## src/rtl/reaction_ctrl.sv

```systemverilog
// Reaction-time game controller: random pre-lamp delay, then counts ticks until the
// player presses. Reports the measured time, an early press, or a timeout.
module reaction_ctrl #(
   parameter int MIN_DELAY = 1000,
   parameter int MAX_REACT = 8191
) (
   input  logic        Clk,
   input  logic        Rst,
   input  logic        Tick,
   input  logic        Start,
   input  logic        Button,
   input  logic [12:0] RandomValue,
   output logic        LedOn,
   output logic        Busy,
   output logic        Done,
   output logic        EarlyFault,
   output logic        TimedOut,
   output logic [12:0] ReactionTime
);

   typedef enum logic [1:0] {
      ST_IDLE  = 2'd0,
      ST_WAIT  = 2'd1,
      ST_REACT = 2'd2,
      ST_FAULT = 2'd3
   } state_t;

   localparam logic [13:0] min_delay_w = 14'(MIN_DELAY);
   localparam logic [12:0] max_react_w = 13'(MAX_REACT);

   state_t      state;
   state_t      next_state;
   logic [13:0] delay_cnt;
   logic [12:0] react_cnt;
   logic        button_q;
   logic        press;
   logic        delay_expired;
   logic        react_timeout;
   logic        led_d;
   logic        busy_d;

   // Only a rising edge counts as a press; a level held across rounds is ignored.
   assign press         = Button & ~button_q;
   assign delay_expired = (delay_cnt == 14'd0) || (Tick && (delay_cnt == 14'd1));
   assign react_timeout = Tick && (react_cnt == max_react_w);

   // NOTE: sequential state uses non-blocking assignments so every register samples
   // pre-edge values, regardless of the order the statements are written in.
   always_ff @(posedge Clk or negedge Rst) begin
      if (!Rst) state <= ST_IDLE;
      else      state <= next_state;
   end

   // NOTE: each combinational output gets a default first so no path infers a latch.
   always_comb begin
      next_state = state;
      case (state)
         ST_IDLE, ST_FAULT: if (Start) next_state = ST_WAIT;
         ST_WAIT: begin
            if (press)              next_state = ST_FAULT;
            else if (delay_expired) next_state = ST_REACT;
         end
         ST_REACT: if (press || react_timeout) next_state = ST_IDLE;
         default: next_state = ST_IDLE;
      endcase
   end

   // Lamp and busy are decoded from the next state, so the registers track the state exactly.
   always_comb begin
      led_d  = (next_state == ST_REACT);
      busy_d = (next_state == ST_WAIT) || (next_state == ST_REACT);
   end

   always_ff @(posedge Clk or negedge Rst) begin
      if (!Rst) begin
         delay_cnt    <= '0;
         react_cnt    <= '0;
         button_q     <= 1'b0;
         LedOn        <= 1'b0;
         Busy         <= 1'b0;
         Done         <= 1'b0;
         EarlyFault   <= 1'b0;
         TimedOut     <= 1'b0;
         ReactionTime <= '0;
      end else begin
         button_q <= Button;
         LedOn    <= led_d;
         Busy     <= busy_d;
         Done     <= 1'b0;
         case (state)
            ST_IDLE, ST_FAULT: begin
               if (Start) begin
                  delay_cnt  <= min_delay_w + {1'b0, RandomValue};
                  EarlyFault <= 1'b0;
                  TimedOut   <= 1'b0;
               end
            end
            ST_WAIT: begin
               if (press) begin
                  EarlyFault <= 1'b1;
               end else begin
                  if (Tick && (delay_cnt != 14'd0)) delay_cnt <= delay_cnt - 14'd1;
                  if (delay_expired)                 react_cnt <= '0;
               end
            end
            ST_REACT: begin
               // A press wins over a same-cycle tick, which is then not counted.
               if (press) begin
                  ReactionTime <= react_cnt;
                  Done         <= 1'b1;
               end else if (react_timeout) begin
                  ReactionTime <= max_react_w;
                  TimedOut     <= 1'b1;
               end else if (Tick) begin
                  react_cnt <= react_cnt + 13'd1;
               end
            end
            default: ;
         endcase
      end
   end

endmodule
```

## config.mk

```make
export PLATFORM = ihp-sg13g2
export DESIGN_NAME = reaction_ctrl
export DESIGN_NICKNAME = d
export VERILOG_FILES = /design/src/rtl/reaction_ctrl.sv
export SDC_FILE = /design/constraint.sdc
export NUM_CORES = 1
export LEC_CHECK = 0
export BUFFER_PORTS_ARGS = -buffer_cell sg13g2_buf_2
export CORE_UTILIZATION = 35
export CTS_BUF_LIST = sg13g2_buf_4
export DETAILED_ROUTE_END_ITERATION = 12
export SYNTH_ARGS = -nofsm -noshare
export SYNTH_HDL_FRONTEND = slang
export SYNTH_SLANG_ARGS = --single-unit
```

## constraint.sdc

```tcl
create_clock -name Clk -period 3.61 [get_ports Clk]
set_input_delay 0.722 -clock Clk [delete_from_list [all_inputs] [get_ports Clk]]
set_output_delay 0.722 -clock Clk [all_outputs]
set_load 0.005 [all_outputs]
```

==> metrics.md, run 1 <==
| Metric | Value |
|---|---|
| Status | `finished clean` |
| Core ar. | `0.0131 mm²` |
| Worst slew pin tran | `0.448 ns` |
| Distinct cells, synth | `28` |
| Critical path arrival | `around 1.8 ns` |
| CTS Sinks | `48` |
| I/O pins | `36` |
| Setup TNS | `0 ns` |
| Mapped Area | `around 0.0047 mm²` |
| Crit path max-delay family | `compound AO/OA/AOI/OAI gates` |
| Max Buffers Root-to-Sink | `2` |
| # DRC | `0` |
| Commonest non-fill, non-tap cell in the layout | `dfrbpq_1` |
| Post-synthesis sequential area ratio | `0.497` |
| Postcts setup bufs | `0` |
| CP max-delay cell | `a22oi_1` |
| Util after Layout | `0.393` |
| Die width | `151 µm` |
| Max Cap Viol | `0` |
| Leading area contributor after synthesis | `dfrbpq_1` |
| PortBufs | `35` |
| Net Count, Synth | `325` |
| Most frequent cells in the layout | `dfrbpq_1 (48), o21ai_1 (47), inv_1 (37)` |
| Area Growth Syn to Fin | `8.82%` |
| XOR/XNOR Fraction of Synth Area | `0.00920` |
| Filler cell count | `865` |
| Warnings from Yosys | `1` |
| CP Capture Type | `flop` |
| Max rail drop VDD | `1.99 mV` |
| Routed Metal4 length | `roughly 120 µm` |
| Crit-path max FO | `7` |
| Skew final | `approximately 0.0036 ns` |
| Clk slew on worst S/H paths | `0.05 ns` |
| Cell leakage power | `0.510 µW` |
| Syn avg cell area | `between 15 and 20 µm²` |
| FP Rows | `30` |
| Largest net degree at the start of global routing | `9` |
| Routed length on Metal2 | `around 4400 µm` |
| Slowest cell delay on critical path | `0.26 ns` |
| Fmax | `588 MHz` |
| Final setup vio count | `0` |
| Global route total overflow | `0` |
| Complex-gate fraction of the synthesized area | `0.218` |
| Largest family of logic cells by synthesized area | `compound AO/OA/AOI/OAI gates` |
| Clk Latency, worst-skew pair | `0.23 ns` |
| Avg WL per Cell | `around 23 µm` |
| Number of tapcells | `0` |
| Via count | `2292` |
| Via/cell ratio | `6.46` |
| Vias in the first global route | `2329` |
| Synth area leaders | `dfrbpq_1 (50%), o21ai_1 (9.0%), a21oi_1 (5.2%), a22oi_1 (5.0%), inv_1 (4.3%)` |
| Initial antenna violation count | `0` |
| Number of diodes | `0` |
| Min-Delay Path Class | `reg -> reg` |
| Unrepaired setup endpoints after global routing | `no` |
| Post-CTS sizing | `0` |
| Hpwl dp | `6340 µm` |
| Final WS setup | `1.91 ns` |
| Worst path cell trace | `buf_2 > nand2b_1 > and3_1 > a22oi_1 > buf_1 > a21o_1 > a21o_1` |
| Final max-slew violation count | `0` |
| Detailed Route Iter0 Violations | `120` |
| Total track usage | `0.0507` |
| Yosys reg bits | `48` |
| Setup CP Type | `in -> reg` |
| Simple logic cell fraction of the synthesized area | `0.195` |
| Starting Density | `0.361` |
| Post-route ant nets | `0` |
| Pwr per Cell Area | `245 mW/mm²` |
| Min Tclk post-route | `1.70 ns` |
| DR WL Metal3 | `3750 µm` |
| CP Data Required Time | `approximately 3.7 ns` |
| Share of cells above drive strength 1 | `0.132` |
| Fin crit share | `0.471` |
| H-tree Lvls | `3` |
| Ys flop type | `dfrbpq_1` |
| GPL Wtd Cong | `0.476` |
| Gate Count Post-Synth | `307` |
| Slew margin rel. | `0.821` |
| Final Hold Violating Endpoints | `0` |
| Layout Nets | `375` |
| Detailed Routing Iterations Pass 1 | `4` |
| Routed wire length | `8290 µm` |
| CTS root buffer | `buf_4` |
| Buffers & Inverters on Critical Path | `2` |
| Vert. Die Dim | `151 µm` |
| Top cell type's share of synthesized area | `0.497` |
| Multiplexer area fraction after synthesis | `0` |
| Pre-CTS setup slack | `approximately 1.7 ns` |
| TritonCTS Buffers | `9` |
| DIE AREA | `between 0.02 and 0.025 mm²` |
| Crit path top cell by count | `a21o_1` |
| CTS tree | `built` |
| Global-route wire length before repair | `13700 µm` |
| Hold buffer count at cts | `0` |
| Max-fanout violation count | `0` |
| Worst setup SP type | `primary input` |
[tightest hold or removal path: stages, from the launching register on]
cell and delay [ns]:
dfrbpq_1 0.18, inv_1 0.03, a22oi_1 0.04
[synthesized netlist by cell type (2+ instances only)]
library cell and instances:
dfrbpq_1 48, o21ai_1 47, inv_1 37, a21oi_1 27, a22oi_1 22, nand3_1 17
nor2_1 14, nand2_1 10, and2_1 9, nor3_1 9, buf_1 8, a21o_1 6
and3_1 6, buf_2 6, nor4_1 6, nand2b_1 5, nand4_1 5, and4_1 4
nor2b_1 4, or2_1 4, buf_8 3, a221oi_1 2, nand3b_1 2, xnor2_1 2
[sequential cells by signal (all words and copies together) (netlist names)]
name	flops
ReactionTime	13
EarlyFault	1
TimedOut	1
delay_cnt	14
state	2
LedOn	1
button_q	1
react_cnt	13
Busy	1
Done	1
[per-stage QoR]
step / total power (µW) / instances / cell area (µm²) / hold slack (ns)
floorplan: 1000 / 307 / 4730 / 0.270
global placement: 1070 / 346 / 5020 / 0.275
detailed placement: 1070 / 346 / 5020 / 0.276
CTS: 1270 / 355 / 5150 / 0.291
global route: 1330 / 355 / 5150 / 0.312
finish: 1260 / 355 / 5150 / 0.288
[routing by layer]
metal / track usage / part of all wire
Metal2: 0.126 / 0.53
Metal3: 0.0821 / 0.45
Metal4: 0 / 0.015
Metal5: 0 / 0
[kinds of logic after synthesis]
| logic type | after synthesis |
|---|---|
| XOR/XNOR | 3 |
| AO/OA/AOI/OAI | 105 |
| flip-flops | 48 |
| AND/OR/NAND/NOR | 97 |
| buffers and inverters | 54 |
[worst paths after layout]
kind / slack, ns / start / end / cells after the start
max: 1.91 / Button / react_cnt[10] / 7
min: 0.29 / ReactionTime[9] / ReactionTime[9] / 2
max reg2reg: 2.04 / delay_cnt[0] / delay_cnt[8] / 6
min reg2reg: 0.29 / ReactionTime[9] / ReactionTime[9] / 2
max in group asynchronous: 2.34 / Rst / ReactionTime[2] / 3
min in group asynchronous: 0.71 / Rst / react_cnt[5] / 1
[area by class of cell]
type                    count  area (µm²)  share of cell area
multi-input cells         205        2000               0.388
repair buffers             56         470              0.0912
inverters                  37         201              0.0391
flip-flops and latches     48        2350               0.456
clock buffers               9         131              0.0254
[power by group]
group	internal, µW	switching (µW)
registers	833	53.6
clock network	91.5	108
logic	73.1	104
No activity file was read; power rests on OpenSTA's default activity.
==> inputs of run 2 (changes only) <==
==> constraint.sdc (replaced) <==
create_clock -name Clk -period 1.7 [get_ports Clk]
set_input_delay 0.34 -clock Clk [delete_from_list [all_inputs] [get_ports Clk]]
set_output_delay 0.34 -clock Clk [all_outputs]
set_load 0.005 [all_outputs]
==> metrics.md, run 2 (synthesized netlist as in run 1, its figures left out) <==
| Metric | Value |
|---|---|
| Clock share of power | `0.157 (-0.002)` |
| Tot Pwr | `2700 µW (+110%)` |
| Routed Metal4 length | `222 µm (+80%)` |
| Max Cap Viol | `0 (unchanged)` |
| Worst slew pin tran | `0.323 ns (-0.125 ns)` |
| Sw frac | `0.210 (-0.000251)` |
| Setup CP Type | `reg -> reg` |
| Crit-path max FO | `8 (+1)` |
| Post-route ant nets | `0 (unchanged)` |
| Starting Density | `0.361 (unchanged)` |
| Slack of the worst reg-to-reg path | `0.23 ns (-1.81 ns)` |
| Critical path arrival | `1.56 ns (-0.26 ns)` |
| Final Hold Violating Endpoints | `0 (unchanged)` |
| Global route total overflow | `0 (unchanged)` |
| Register-to-Register Path Depth | `6 (unchanged)` |
| Max-fanout violation count | `0 (unchanged)` |
| Vert. Die Dim | `151 µm (unchanged)` |
| Slowest cell delay on critical path | `0.32 ns (+0.06 ns)` |
| Vias in the first global route | `2369 (+1.7%)` |
| Psw | `567 µW (+110%)` |
| Detailed Route Iter0 Violations | `134 (+12%)` |
| Total track usage | `0.0509 (+0.000257)` |
| Cell leakage power | `0.508 µW (-0.56%)` |
| Max rail drop VDD | `3.39 mV (+71%)` |
| Fmax | `682 MHz` |
| CP Data Required Time | `1.80 ns (-1.93 ns)` |
| Min Tclk post-route | `1.47 ns` |
| Crit path max-delay family | `compound AO/OA/AOI/OAI gates` |
| Hold slack | `0.213 ns (-0.0758 ns)` |
| Routed length on Metal2 | `4460 µm (+0.95%)` |
| Final non-filler cell total | `360 (+1.4%)` |
| Comb pwr share | `0.145 (+0.005)` |
| Postcts setup bufs | `0 (unchanged)` |
| Worst setup SP type | `flop` |
| Max Buffers Root-to-Sink | `2 (unchanged)` |
| PortBufs | `35 (unchanged)` |
| Skew final | `0.00509 ns (+0.00148 ns)` |
| Max reg flops | `14 (unchanged)` |
| Final setup vio count | `0 (unchanged)` |
| Post-CTS sizing | `0 (unchanged)` |
| DIE AREA | `0.0229 mm² (unchanged)` |
| Via/cell ratio | `6.47 (+0.20%)` |
| CTS tree | `built` |
| # DRC | `0 (unchanged)` |
| Layout Nets | `380 (+1.3%)` |
| Int Pwr | `2130 µW (+110%)` |
| Buffers & Inverters on Critical Path | `1 (-1)` |
| Pre-CTS setup slack | `0.208 ns (-1.50 ns)` |
| Unrepaired setup endpoints after global routing | `no` |
| CTS root buffer | `buf_4` |
| Global-route wire length before repair | `13800 µm (+0.95%)` |
| Area Growth Syn to Fin | `10.2%` |
| Avg WL per Cell | `23.2 µm (-0.62%)` |
| Clk Latency, worst-skew pair | `0.23 ns (about the same)` |
| WHS Path Cells | `1 (-1)` |
| Sequential share of power | `0.698 (-0.003)` |
| Number of diodes | `0 (unchanged)` |
| CP max-delay cell | `a22oi_1` |
| Number of tapcells | `0 (unchanged)` |
| Pwr per Cell Area | `517 mW/mm² (+110%)` |
| Initial antenna violation count | `0 (unchanged)` |
| Core ar. | `0.0131 mm² (unchanged)` |
| Filler cell count | `866 (+0.12%)` |
| Setup TNS | `0 ns (unchanged)` |
| Endpoint, Worst Hold | `button_q` |
| Slew margin rel. | `0.871 (+0.0497)` |
| Die width | `151 µm (unchanged)` |
| I/O pins | `36 (unchanged)` |
| Hold buffer count at cts | `0 (unchanged)` |
| Top reg by flops | `delay_cnt` |
| FP Rows | `30 (unchanged)` |
| Top Registers | `delay_cnt x14, ReactionTime x13, react_cnt x13` |
| Most frequent cells in the layout | `dfrbpq_1 (48), o21ai_1 (47), inv_1 (37), buf_2 (37), a21oi_1 (27)` |
| Share of cells above drive strength 1 | `0.142 (+0.00927)` |
| Final WS setup | `0.234 ns (-1.67 ns)` |
| Reg-to-reg endpoint | `react_cnt[3]` |
| Commonest non-fill, non-tap cell in the layout | `dfrbpq_1` |
| Post-Place Cells | `351 (+1.4%)` |
| Worst path cell trace | `and3_1 > nand4_1 > a22oi_1 > buf_1 > a21oi_1 > o21ai_1` |
| Largest net degree at the start of global routing | `9 (unchanged)` |
| CTS Sinks | `48 (unchanged)` |
| TritonCTS Buffers | `9 (unchanged)` |
| H-tree Lvls | `3 (unchanged)` |
| Routed wire length | `8360 µm (+0.78%)` |
| DR WL Metal3 | `3670 µm (-2.0%)` |
| GPL Wtd Cong | `0.475 (about the same)` |
| Status | `finished clean` |
| Detailed Routing Iterations Pass 1 | `4 (unchanged)` |
| CP Capture Type | `flop` |
| Fin crit share | `0.862` |
| Min-Delay Path Class | `in -> reg` |
| Clk slew on worst S/H paths | `0.04 ns (about the same)` |
| Critical Path Start | `react_cnt[8]` |
| Via count | `2329 (+1.6%)` |
| Final max-slew violation count | `0 (unchanged)` |
| Hpwl dp | `6500 µm (+2.5%)` |
| Min-delay src | `Button` |
| FF-to-FF Start | `react_cnt[8]` |
## run 2: cell types whose count changed in the layout (fill, tap and decap cells not counted), sizes merged
cell,delta
buf,+5
## run 2: layout make-up
type | count | area (µm²) | area share
clock buffer | 9 | 131 | 0.0251
sequential | 48 | 2350 | 0.451
multi-input combinational | 205 | 2000 | 0.383
timing repair buffer | 61 | 533 | 0.102
inverter | 37 | 201 | 0.0386
## run 2: stage by stage
| stage | instance area (µm²) | util |
|---|---|---|
| after floorplan | 4730 | - |
| after global placement | 5080 | 0.388 |
| after detailed placement | 5080 | 0.388 |
| after CTS | 5210 | 0.398 |
| after global routing | 5210 | 0.398 |
| final | 5210 | 0.398 |
## run 2: power by group through the flow
stage	Clock, µW	Sequential (µW)	Combinational [µW]
final	423	1880	392
after global routing	486	1900	446
after CTS	443	1880	395
after detailed placement	0	1900	393
after global placement	0	1890	384
after floorplan	0	1870	256
## run 2: how the worst max path moves through the flow
stage,end,slack [ns],cells after the start
2_1_floorplan,delay_cnt[12],0.38,6
3_3_place_gp,react_cnt[3],0.25,7
3_5_place_dp,react_cnt[3],0.21,7
4_1_cts,react_cnt[3],0.24,6
5_1_grt,react_cnt[3],0.06,6
6_report,react_cnt[3],0.23,6
## run 2: per-layer routing
layer | up-vias | share of wire | global-route usage
Metal1 | 1234 | - | -
Metal2 | 1051 | 0.53 | 0.130
Metal3 | 44 | 0.44 | 0.0795
Metal4 | 0 | 0.027 | 0.000396
Metal5 | - | 0 | 0
==> inputs of run 3 (changes only) <==
--- a/config.mk
+++ b/config.mk
@@ -6,9 +6,12 @@
 export NUM_CORES = 1
 export LEC_CHECK = 0
 export BUFFER_PORTS_ARGS = -buffer_cell sg13g2_buf_2
-export CORE_UTILIZATION = 35
+export CORE_ASPECT_RATIO = 0.6
+export CORE_UTILIZATION = 59
 export CTS_BUF_LIST = sg13g2_buf_4
 export DETAILED_ROUTE_END_ITERATION = 12
+export PLACE_DENSITY = 0.83
+export SKIP_CTS_REPAIR_TIMING = 1
 export SYNTH_ARGS = -nofsm -noshare
 export SYNTH_HDL_FRONTEND = slang
 export SYNTH_SLANG_ARGS = --single-unit
==> metrics.md, run 3 (synthesized netlist as in run 1, its figures left out) <==
| Metric | Value |
|---|---|
| TritonCTS Buffers | `9 (unchanged)` |
| Tot Pwr | `2720 µW (+0.72%)` |
| Max Cap Viol | `0 (unchanged)` |
| Routed wire length | `8900 µm (+6.5%)` |
| Skew final | `0.0110 ns (+0.00587 ns)` |
| CP max-delay cell | `and3_1` |
| WP depth | `7 (+1)` |
| Buffers & Inverters on Critical Path | `2 (+1)` |
| Worst slew pin tran | `0.273 ns (-0.0500 ns)` |
| Pre-CTS setup slack | `0.175 ns (-0.0328 ns)` |
| Vias in the first global route | `2436 (+2.8%)` |
| Unrepaired setup endpoints after global routing | `no` |
| Fin crit share | `0.887 (+0.0243)` |
| Via/cell ratio | `6.56 (+1.4%)` |
| Min Tclk post-route | `1.51 ns (+0.0413 ns)` |
| Global-route wire length before repair | `14700 µm (+6.5%)` |
| Commonest non-fill, non-tap cell in the layout | `dfrbpq_1` |
| Initial antenna violation count | `0 (unchanged)` |
| Final WS setup | `0.193 ns (-0.0413 ns)` |
| Hold slack | `0.218 ns (+0.00526 ns)` |
| Pwr per Cell Area | `523 mW/mm² (+1.2%)` |
| H-tree Lvls | `3 (unchanged)` |
| DR WL Metal3 | `4580 µm (+25%)` |
| Register-to-Register Path Depth | `7 (+1)` |
| Most frequent cells in the layout | `dfrbpq_1 (48), o21ai_1 (47), inv_1 (37), buf_2 (37), a21oi_1 (27)` |
| Final setup vio count | `0 (unchanged)` |
| Comb pwr share | `0.145 (about the same)` |
| Top Registers | `delay_cnt x14, ReactionTime x13, react_cnt x13` |
| CTS Sinks | `48 (unchanged)` |
| FF-to-FF Start | `state[0]` |
| Worst setup SP type | `flop` |
| Reg-to-reg endpoint | `react_cnt[1]` |
| Detailed Routing Iterations Pass 1 | `4 (unchanged)` |
| Fmax | `664 MHz (-2.7%)` |
| WHS Path Cells | `1 (unchanged)` |
| Routed length on Metal2 | `4100 µm (-8.0%)` |
| GPL Wtd Cong | `0.492 (+3.4%)` |
| Die width | `151 µm (-0.43%)` |
| Number of tapcells | `0 (unchanged)` |
| Share of cells above drive strength 1 | `0.136 (-0.00556)` |
| Worst path cell trace | `buf_1 > nor2b_2 > and3_1 > a22oi_1 > buf_1 > o21ai_1 > o21ai_1` |
| Clock share of power | `0.157 (about the same)` |
| Routed Metal4 length | `213 µm (-4.1%)` |
| Setup CP Type | `reg -> reg` |
| # DRC | `0 (unchanged)` |
| Detailed Route Iter0 Violations | `183 (+37%)` |
| Core ar. | `0.00740 mm² (-44%)` |
| Avg WL per Cell | `24.7 µm (+6.5%)` |
| Slack of the worst reg-to-reg path | `0.19 ns (-0.04 ns)` |
| Filler cell count | `381 (-56%)` |
| CP Capture Type | `flop` |
| Critical path arrival | `1.61 ns (+0.05 ns)` |
| DIE AREA | `0.0157 mm² (-31%)` |
| Setup TNS | `0 ns (unchanged)` |
| Worst Setup EP | `react_cnt[1]` |
| Area Growth Syn to Fin | `9.66%` |
| I/O pins | `36 (unchanged)` |
| Critical Path Start | `state[0]` |
| Sequential share of power | `0.697 (about the same)` |
| Cell leakage power | `0.160 µW (-69%)` |
| Via count | `2361 (+1.4%)` |
| Crit-path max FO | `8 (unchanged)` |
| Max Buffers Root-to-Sink | `2 (unchanged)` |
| Layout Nets | `380 (unchanged)` |
| Slew margin rel. | `0.891 (+0.0199)` |
| Max-fanout violation count | `0 (unchanged)` |
| Psw | `593 µW (+4.6%)` |
| CTS root buffer | `buf_4` |
| Status | `finished clean` |
| Sw frac | `0.218 (+0.00814)` |
| Top reg by flops | `delay_cnt` |
| CTS tree | `built` |
| Hpwl dp | `7080 µm (+8.9%)` |
| Crit path max-delay family | `simple AND/OR/NAND/NOR gates` |
| Final Hold Violating Endpoints | `0 (unchanged)` |
| PortBufs | `35 (unchanged)` |
| Max reg flops | `14 (unchanged)` |
| Max rail drop VDD | `5.77 mV (+70%)` |
| Number of diodes | `0 (unchanged)` |
| Clk slew on worst S/H paths | `0.05 ns (about the same)` |
| Vert. Die Dim | `104 µm (-31%)` |
| Starting Density | `0.639 (+0.279)` |
| Int Pwr | `2120 µW (-0.30%)` |
| Largest net degree at the start of global routing | `9 (unchanged)` |
| FP Rows | `17 (-43%)` |
| CP Data Required Time | `1.81 ns (about the same)` |
| Slowest cell delay on critical path | `0.24 ns (-0.08 ns)` |
| Final max-slew violation count | `0 (unchanged)` |
| Global route total overflow | `0 (unchanged)` |
| Min-Delay Path Class | `in -> reg` |
| Total track usage | `0.0805 (+0.0295)` |
| Clk Latency, worst-skew pair | `0.23 ns (about the same)` |
| Post-route ant nets | `0 (unchanged)` |
[run 3: power by group through the flow]
| stage | Combinational (µW) | Sequential (µW) | Clock (µW) |
|---|---|---|---|
| 3_5_place_dp | 389 | 1910 | 0 |
| 3_3_place_gp | 374 | 1900 | 0 |
| 4_1_cts | 392 | 1890 | 431 |
| 2_1_floorplan | 256 | 1870 | 0 |
| 5_1_grt | 443 | 1910 | 474 |
| 6_report | 394 | 1890 | 428 |
[run 3: worst min-delay path by stage]
stage	slack, ns	endpoint	from
final	0.22	button_q	Button
after global routing	0.20	button_q	Button
after CTS	0.21	button_q	Button
after detailed placement	0.28	ReactionTime[2]	ReactionTime[2]
after global placement	0.27	ReactionTime[1]	ReactionTime[1]
after floorplan	0.27	delay_cnt[8]	delay_cnt[8]
[run 3: stage by stage]
stage | util | instances | cell area, µm²
finish | 0.701 | 360 | 5190
global route | 0.701 | 360 | 5190
CTS | 0.701 | 360 | 5190
detailed placement | 0.684 | 351 | 5060
global placement | 0.684 | 351 | 5060
floorplan | - | 307 | 4730
[run 3: layout make-up]
cell class / instances / area, µm² / area share
inverters: 37 / 201 / 0.0388
flip-flops and latches: 48 / 2350 / 0.453
multi-input cells: 205 / 2000 / 0.385
clock buffers: 9 / 131 / 0.0252
repair buffers: 61 / 510 / 0.0982
[run 3: worst reg2reg max path: stages (launching register included)]
cell and delay [ns]:
dfrbpq_1 0.23, buf_1 0.14, nor2b_2 0.18, and3_1 0.24, a22oi_1 0.20, buf_1 0.21
o21ai_1 0.14, o21ai_1 0.06
[run 3: per-layer routing]
metal	up-vias	GRT usage	part of all wire
Metal5	-	0	0
Metal4	0	0	0.024
Metal3	51	0.149	0.51
Metal2	1080	0.176	0.46
Metal1	1230	-	-
